[config.mk]
export PLATFORM = ihp-sg13g2
export DESIGN_NAME = i2c_slave_port
export DESIGN_NICKNAME = d
export VERILOG_FILES = /design/src/rtl/i2c_pkg.sv /design/src/rtl/i2c_line_filter.sv /design/src/rtl/i2c_slave_port.sv
export SDC_FILE = /design/constraint.sdc
export NUM_CORES = 1
export LEC_CHECK = 0
export BUFFER_PORTS_ARGS = -buffer_cell sg13g2_buf_2
export CAP_MARGIN = 20
export CORE_ASPECT_RATIO = 0.9
export CORE_MARGIN = 20
export CORE_UTILIZATION = 40
export CTS_CLUSTER_SIZE = 8
export DETAILED_ROUTE_END_ITERATION = 16
export GPL_TIMING_DRIVEN = 0
export REMOVE_ABC_BUFFERS = 1
export SLEW_MARGIN = 20
export SYNTH_ARGS = -nofsm -noshare
export SYNTH_HDL_FRONTEND = slang
export SYNTH_SLANG_ARGS = --single-unit
[constraint.sdc]
create_clock -name clk -period 2.5 [get_ports clk]
set_clock_uncertainty 0.05 [all_clocks]
set_input_delay 0.25 -clock clk [delete_from_list [all_inputs] [get_ports clk]]
set_output_delay 0.25 -clock clk [all_outputs]
set_load 0.1 [all_outputs]
[src/rtl/i2c_pkg.sv]
// Shared types and constants for the I2C target port.
package i2c_pkg;

    localparam logic I2C_ACK    = 1'b0;
    localparam logic I2C_NACK   = 1'b1;
    localparam int   I2C_ADDR_W = 7;

    typedef enum logic [2:0] {
        IDLE,
        ADDR,
        ADDR_ACK,
        RX,
        RX_ACK,
        TX,
        TX_ACK,
        WAIT_STOP
    } state_t;

endpackage

[src/rtl/i2c_line_filter.sv]
// Per-line input conditioning: 2-FF synchronizer, optional stability filter
// (I2C_SLAVE_FILTER_EN), previous-sample register and rise/fall strobes.
module i2c_line_filter #(
    parameter int FILT_LEN = 3
) (
    input  logic clk,
    input  logic rst,
    input  logic pin,
    output logic level,
    output logic rise,
    output logic fall
);
    logic meta;
    logic sync;
    logic prev;

    if (FILT_LEN < 1) begin : g_bad_filt_len
        $error("FILT_LEN must be at least 1");
    end

    // Idle bus level is high, so reset to 1 to avoid phantom edges.
    always_ff @(posedge clk) begin
        if (rst) begin
            meta <= 1'b1;
            sync <= 1'b1;
        end else begin
            meta <= pin;
            sync <= meta;
        end
    end

`ifdef I2C_SLAVE_FILTER_EN
    localparam int CW = $clog2(FILT_LEN + 1);
    logic [CW-1:0] cnt;
    logic          filt;

    // Down-counter reloads whenever the sample agrees with the output.
    always_ff @(posedge clk) begin
        if (rst) begin
            filt <= 1'b1;
            cnt  <= CW'(FILT_LEN - 1);
        end else if (sync == filt) begin
            cnt <= CW'(FILT_LEN - 1);
        end else if (cnt == '0) begin
            filt <= sync;
            cnt  <= CW'(FILT_LEN - 1);
        end else begin
            cnt <= cnt - 1'b1;
        end
    end

    assign level = filt;
`else
    assign level = sync;
`endif

    always_ff @(posedge clk) begin
        if (rst) begin
            prev <= 1'b1;
        end else begin
            prev <= level;
        end
    end

    assign rise = level & ~prev;
    assign fall = ~level & prev;

endmodule

[src/rtl/i2c_slave_port.sv]
// I2C target: START/STOP/address/data decode with open-drain SDA control.
// Build with I2C_SLAVE_FILTER_EN to insert the glitch filter on both lines.
module i2c_slave_port
    import i2c_pkg::*;
#(
    parameter logic [I2C_ADDR_W-1:0] SLAVE_ADDR = 7'd1,
    parameter int                    FILT_LEN   = 3
) (
    input  logic       clk,
    input  logic       rst,
    input  logic       scl_i,
    input  logic       sda_i,
    output logic       sda_o,
    output logic [7:0] rx_data,
    output logic       rx_valid,
    input  logic [7:0] tx_data,
    output logic       tx_req,
    output logic       rd_nack,
    output logic       busy
);
    // state     | meaning
    // IDLE      | bus ignored until START
    // ADDR      | shifting address + R/W byte
    // ADDR_ACK  | driving address ACK
    // RX        | receiving a write byte
    // RX_ACK    | driving data ACK
    // TX        | shifting a read byte out
    // TX_ACK    | sampling master ACK/NACK
    // WAIT_STOP | not addressed, waiting for START/STOP

    logic scl_lvl, scl_rise, scl_fall;
    logic sda_lvl, sda_rise, sda_fall;

    i2c_line_filter #(.FILT_LEN(FILT_LEN)) u_scl (
        .clk  (clk),
        .rst  (rst),
        .pin  (scl_i),
        .level(scl_lvl),
        .rise (scl_rise),
        .fall (scl_fall)
    );

    i2c_line_filter #(.FILT_LEN(FILT_LEN)) u_sda (
        .clk  (clk),
        .rst  (rst),
        .pin  (sda_i),
        .level(sda_lvl),
        .rise (sda_rise),
        .fall (sda_fall)
    );

    // SCL must be high now and in the previous sample, i.e. high with no rise.
    logic start, stop;
    assign start = sda_fall & scl_lvl & ~scl_rise;
    assign stop  = sda_rise & scl_lvl & ~scl_rise;

    state_t     state, state_n;
    logic [2:0] bit_cnt, bit_cnt_n;
    logic [7:0] shift, shift_n;
    logic       addr_done, addr_done_n;
    logic       sda_o_n, rx_valid_n, tx_req_n, rd_nack_n, busy_n;
    logic [7:0] rx_data_n;

    always_ff @(posedge clk) begin
        if (rst) begin
            state     <= IDLE;
            bit_cnt   <= '0;
            shift     <= '0;
            addr_done <= 1'b0;
            sda_o     <= 1'b1;
            rx_data   <= '0;
            rx_valid  <= 1'b0;
            tx_req    <= 1'b0;
            rd_nack   <= 1'b0;
            busy      <= 1'b0;
        end else begin
            state     <= state_n;
            bit_cnt   <= bit_cnt_n;
            shift     <= shift_n;
            addr_done <= addr_done_n;
            sda_o     <= sda_o_n;
            rx_data   <= rx_data_n;
            rx_valid  <= rx_valid_n;
            tx_req    <= tx_req_n;
            rd_nack   <= rd_nack_n;
            busy      <= busy_n;
        end
    end

    always_comb begin
        state_n     = state;
        bit_cnt_n   = bit_cnt;
        shift_n     = shift;
        addr_done_n = addr_done;
        sda_o_n     = sda_o;
        rx_data_n   = rx_data;
        rx_valid_n  = 1'b0;
        tx_req_n    = 1'b0;
        rd_nack_n   = 1'b0;
        busy_n      = busy;

        if (start) begin
            state_n     = ADDR;
            bit_cnt_n   = '0;
            addr_done_n = 1'b0;
            sda_o_n     = 1'b1;
            busy_n      = 1'b0;
        end else if (stop) begin
            state_n = IDLE;
            sda_o_n = 1'b1;
            busy_n  = 1'b0;
        end else begin
            case (state)
                ADDR: begin
                    if (scl_rise && !addr_done) begin
                        shift_n   = {shift[6:0], sda_lvl};
                        bit_cnt_n = bit_cnt + 3'd1;
                        if (bit_cnt == 3'd7) begin
                            if (shift[6:0] == SLAVE_ADDR) begin
                                addr_done_n = 1'b1;
                            end else begin
                                state_n = WAIT_STOP;
                            end
                        end
                    end else if (scl_fall && addr_done) begin
                        sda_o_n = I2C_ACK;
                        busy_n  = 1'b1;
                        state_n = ADDR_ACK;
                    end
                end
                ADDR_ACK: begin
                    if (scl_fall) begin
                        bit_cnt_n = '0;
                        if (shift[0]) begin
                            tx_req_n = 1'b1;
                            shift_n  = tx_data;
                            sda_o_n  = tx_data[7];
                            state_n  = TX;
                        end else begin
                            sda_o_n = 1'b1;
                            state_n = RX;
                        end
                    end
                end
                // RX is entered on a fall, so a fall with the counter at 0
                // can only follow the 8th rise.
                RX: begin
                    if (scl_rise) begin
                        shift_n   = {shift[6:0], sda_lvl};
                        bit_cnt_n = bit_cnt + 3'd1;
                        if (bit_cnt == 3'd7) begin
                            rx_data_n  = {shift[6:0], sda_lvl};
                            rx_valid_n = 1'b1;
                        end
                    end else if (scl_fall && bit_cnt == 3'd0) begin
                        sda_o_n = I2C_ACK;
                        state_n = RX_ACK;
                    end
                end
                RX_ACK: begin
                    if (scl_fall) begin
                        sda_o_n = 1'b1;
                        state_n = RX;
                    end
                end
                TX: begin
                    if (scl_fall) begin
                        if (bit_cnt == 3'd7) begin
                            sda_o_n = 1'b1;
                            state_n = TX_ACK;
                        end else begin
                            sda_o_n   = shift[6];
                            shift_n   = {shift[6:0], 1'b0};
                            bit_cnt_n = bit_cnt + 3'd1;
                        end
                    end
                end
                TX_ACK: begin
                    if (scl_rise && sda_lvl == I2C_NACK) begin
                        rd_nack_n = 1'b1;
                        busy_n    = 1'b0;
                        state_n   = WAIT_STOP;
                    end else if (scl_fall) begin
                        tx_req_n  = 1'b1;
                        shift_n   = tx_data;
                        sda_o_n   = tx_data[7];
                        bit_cnt_n = '0;
                        state_n   = TX;
                    end
                end
                default: begin
                end
            endcase
        end
    end

endmodule

### Word-level counts from Yosys, hierarchy flattened

Index checks and enable logic that the tools add are counted.

* $add $sub $neg: 1
* equal/unequal tests: 37
* muxes and demuxes: 55
* bitwise operators: 17
* reduce and logical (&&, ||, !) cells: 23

Operators with widths (count)
* two-way mux 3 bit: 19
* two-way mux 7 bit: 8
* case mux 7 bit (5 select lines): 1
* AND reduction 11 bit: 3
* != test 2 bit (second input constant): 15
* != test 4 bit (second input constant): 6
* two-way mux 1 bit: 22
* != test 5 bit (second input constant): 4
* AND reduction 10 bit: 2
* case mux 3 bit (6 select lines): 1
* case mux 3 bit (5 select lines): 1
* == test 3 bit (second input constant): 4
* != test 3 bit (second input constant): 4
* AND reduction 5 bit: 2
* inverter 1 bit: 9
* bitwise AND 1 bit: 8
* nonzero test 8 bit: 1
* == test 7 x 1 -> 1 bit (second input constant): 1
* AND reduction 7 bit: 1
* == test 3 x 2 -> 1 bit (second input constant): 2
* case mux 1 bit (6 select lines): 1
* nonzero test 6 bit: 1
* nonzero test 5 bit: 1
* OR reduction 5 bit: 1
* 11 further kinds: 15

* flip-flop bits (word level): 33

### Depth between registers and ports, before layout

* depth in word-level cells: 8
* depth in mapped cells: 8
* gate-level depth less buffers: 6

### Modules after synthesis

Synthesis repeated with hierarchy kept, for this count alone.

* cells, all modules: 237
* area total of the unflattened synthesis: 3588.8 um^2

Modules (own cells, without submodules)
* i2c_slave_port: times used 1, cells each 219, area an instance 3189.7 um^2
* i2c_line_filter: times used 2, cells each 9, area an instance 199.6 um^2

### Worst setup path before layout

OpenSTA, ideal clock, no wires.

* path type: register -> register
* start point: reg u_scl.prev
* end point: reg shift[3]
* library setup time: 0.140 ns
* data arrival time: 1.128 ns
* required time: 2.310 ns
* slack: 1.182 ns
* stages on the path, launching flop included: 8
* path through: dfrbpq_1 -> buf_8 -> nand2b_2 -> nor2_2 -> o21ai_1 -> a221oi_1 -> o21ai_1 -> a221oi_1

* longest elaborated chain between the ends: 6
* elaborated cells on any way between the ends: 17

RTL lines
* start: declaration: RTL line i2c_line_filter.sv:15 `logic prev;`
* start signal: assignment: RTL line i2c_line_filter.sv:61 `prev <= level;`
* inverter 1 bit: RTL line i2c_line_filter.sv:65 `assign rise = level & ~prev;`
* bitwise AND 1 bit: RTL line i2c_line_filter.sv:65
* inverter 1 bit (no line)
* bitwise AND 1 bit (on tied branches): RTL line i2c_slave_port.sv:55, i2c_slave_port.sv:54
* inverter 1 bit (no line)
* AND reduction 11 bit (no line) (*)
* end signal: assignment: RTL line i2c_slave_port.sv:79 `shift <= shift_n;`
* end: declaration: RTL line i2c_slave_port.sv:59 `logic [7:0] shift, shift_n;`

Mark *: on every way between the ends. The rest lies on a longest branch, timed or not.
A chain may end at the register's enable or synchronous reset.

### Worst setup path after layout

* start point: reg u_scl.sync (netlist: u_scl.level)
* end point: reg shift[5]

* longest elaborated chain between the ends: 5
* elaborated cells on any way between the ends: 19

RTL lines
* start: declaration: RTL line i2c_line_filter.sv:14 `logic sync;`
* start signal: assignment: RTL line i2c_line_filter.sv:28 `sync <= meta;`
* bitwise AND 1 bit: RTL line i2c_line_filter.sv:65
* inverter 1 bit (no line)
* bitwise AND 1 bit (on tied branches): RTL line i2c_slave_port.sv:55, i2c_slave_port.sv:54
* inverter 1 bit (no line)
* AND reduction 11 bit (no line) (*)

Marked as above.

==> flow_summary.yaml <==
logic_synthesis:
  synth_cell_type_count: 30
  syn_area_um2: 3370
  yosysSeqAreaShare_pct: 48.0
  ys_ff_latch: 33
  yosysWarnings: 1
  avgSynthCellArea_um2: 15.5
  synthCells: 217
power_and_ir_drop:
  power_mw: 1.35
  ir_worst_vdd_uv: 2980
  pwr-share-comb_pct: 23.7
  intPower_uw: 996
  pwr-share-seq_pct: 56.2
  pwr_density_cell_nw_per_um2: 336
  switchingPower_uw: 351
  clockPowerShare_pct: 20.1
  p_leak_nw: 261
  switching_share_pct: 26.0
floorplanning:
  fp.dieArea_um2: 17400
  die_h_um: 127
  io_pins: 25
  rows: 22
  taps: 0
  die_w_um: 137
  start_util_pct: 42.0
  core_um2: 8020
cells_and_area:
  fin_cells: 296
  drive_gt1_share_pct: 12.5
  nNetsFinal: 303
  diodes: 0
  syn2layout_area_growth_pct: 19.0
  final_cell_mix: "dfrbpq_1 (33), tiehi (33), buf_2 (24)"
clock_network:
  cts-root-buf: "buf_4"
  tritoncts: "built"
  ctsResizeCount: 0
  hold_buffers: 0
  clock_latency_ns: 0.23
  numCtsBuffers: 9
  path_clk_slew_ns: 0.04
  cts_num_sinks: 33
  clk_path_buf_depth: 2
  cts-htree-levels: 3
  post-cts-setup-buffers: 0
place:
  io_buffers: 24
  dp_cells: 280
  dp_hpwl_um: 5110
  gp_congestion: 0.485
global_routing:
  grt_antenna_before_repair: 0
  grt_overflow_total: 0
  grt_pass1_wl_um: 10800
  grt_pass1_vias: 1762
  grt_max_degree: 9
  grtUsageTotal_pct: 5.69
worst_setup_path:
  crit_path_end_kind: "register"
  worstPathMaxFanout: 8
  crit_type: "register to register"
  worstSetupStartpointType: "register"
  critPathArrivalTime_ns: 2.00
  required_ns: 2.53
timing:
  relSlewSlack_pct: 83.8
  final.setup.tns_ns: 0
  fmax_ghz: 0.508
  fanout_violations: 0
  setup_viol: 0
  period_share_pct: 78.8
  finalHoldViolations: 0
  finalMaxSlewViolations: 0
  grt_setup_unrepaired: "no"
  period_needed_ns: 1.97
  worstMarginPinSlew_ns: 0.406
route:
  viasPerCell: 5.64
  metal3_length_um: 3080
  postRouteAntennaNets: 0
  drtIter0Drc: 71
  vias: 1669
  firstDrtPassIters: 4
  drc: 0
  routedWlPerCell_um: 22.4
  wl_metal2_um: 3440
  drt-total-wl_um: 6640
  wl_metal4_um: 125
run:
  drv_cap: 0
status:
  status: "complete, no violations"
worst_hold_path:
  min_path_type: "input port to register"
==> layer usage <==
metal   global-route usage, %  share of wire [%]  vias up
Metal1                      -                  -      904
Metal2                   13.1                 52      736
Metal3                   9.92                 46       29
Metal4                      0                1.9        0
Metal5                      0                  0        -
==> layout make-up <==
type	instances	area, um^2
fillers	500	4020
clock inverters	7	38.1
inverters	13	70.8
flip-flops and latches	33	1620
multi-input cells	158	1560
clock buffers	9	131
tie cells	33	240
repair buffers	43	356
==> cells by family (layout without fill, tap and decap cells) <==
logic type / Yosys count / in the layout / share of synthesized area, %
buffers and inverters: 25 / 72 / 5.60
xor gates and xnor gates: 1 / 1 / 0.431
AOI/OAI and AO/OA: 49 / 49 / 14.7
other: 1 / 33 / 0.215
DFF: 33 / 33 / 48.0
muxes: 4 / 4 / 2.15
and+or+nand+nor: 104 / 104 / 28.9
==> metrics by stage <==
stage / area (um^2) / util [%] / setup slack [ns] / hold WS, ns
2_1_floorplan: 3480 / - / 0.835 / 0.216
3_3_place_gp: 3700 / 46.1 / 0.314 / 0.218
3_5_place_dp: 3840 / 47.9 / 0.554 / 0.221
4_1_cts: 4010 / 50.0 / 0.544 / 0.127
5_1_grt: 4010 / 50.0 / 0.342 / 0.115
6_report: 4010 / 50.0 / 0.531 / 0.138
==> cell usage after synthesis, drive strengths merged <==
cell type | n | area [um^2]
nand2 | 17 | 123
nor3 | 5 | 45.4
a21oi | 20 | 181
nand4 | 6 | 65.3
inv | 13 | 70.8
buf | 12 | 118
nand3b | 6 | 76.2
a221oi | 9 | 131
nor2 | 16 | 120
mux2 | 4 | 72.6
dfrbpq | 33 | 1620
tiehi | 1 | 7.26
nand2b | 18 | 169
a22oi | 1 | 10.8
or2 | 10 | 90.7
or4 | 1 | 14.5
xnor2 | 1 | 14.5
nor4 | 5 | 76.2
and2 | 4 | 36.3
and3 | 2 | 25.4
nor2b | 6 | 54.4
nand3 | 7 | 63.5
o21ai | 19 | 172
and4 | 1 | 14.5
==> power by group through the flow <==
stage / registers (mW) / logic [mW] / clock network [mW]
after detailed placement: 0.765 / 0.314 / 0
after global placement: 0.789 / 0.267 / 0
after floorplan: 0.802 / 0.187 / 0
after global routing: 0.759 / 0.355 / 0.299
after CTS: 0.757 / 0.315 / 0.278
final: 0.757 / 0.320 / 0.271
==> state kept, by name, indices dropped and copies added, names as in the netlist, 3 cells and up <==
register and flops:
bit_cnt 3, shift 7, rx_data 8, state 3
==> critical path: stages (launching register included) <==
cell	delay, ns
dfrbpq_1	0.21
buf_1	0.17
nand2b_2	0.13
nor2_2	0.12
o21ai_1	0.08
a221oi_1	0.19
buf_1	0.20
buf_1	0.21
o21ai_1	0.26
a221oi_1	0.20
==> path summary, 6_finish.rpt <==
path	end	slack (ns)	depth (start not counted)	startpoint
worst max-delay path	shift[5]	0.53	9	u_scl.level
worst min-delay path	u_scl.meta	0.14	2	scl_i
worst min register to register	u_sda.level	0.24	1	u_sda.meta
worst max register to register	shift[5]	0.53	9	u_scl.level
No activity file was read; power rests on OpenSTA's default activity.
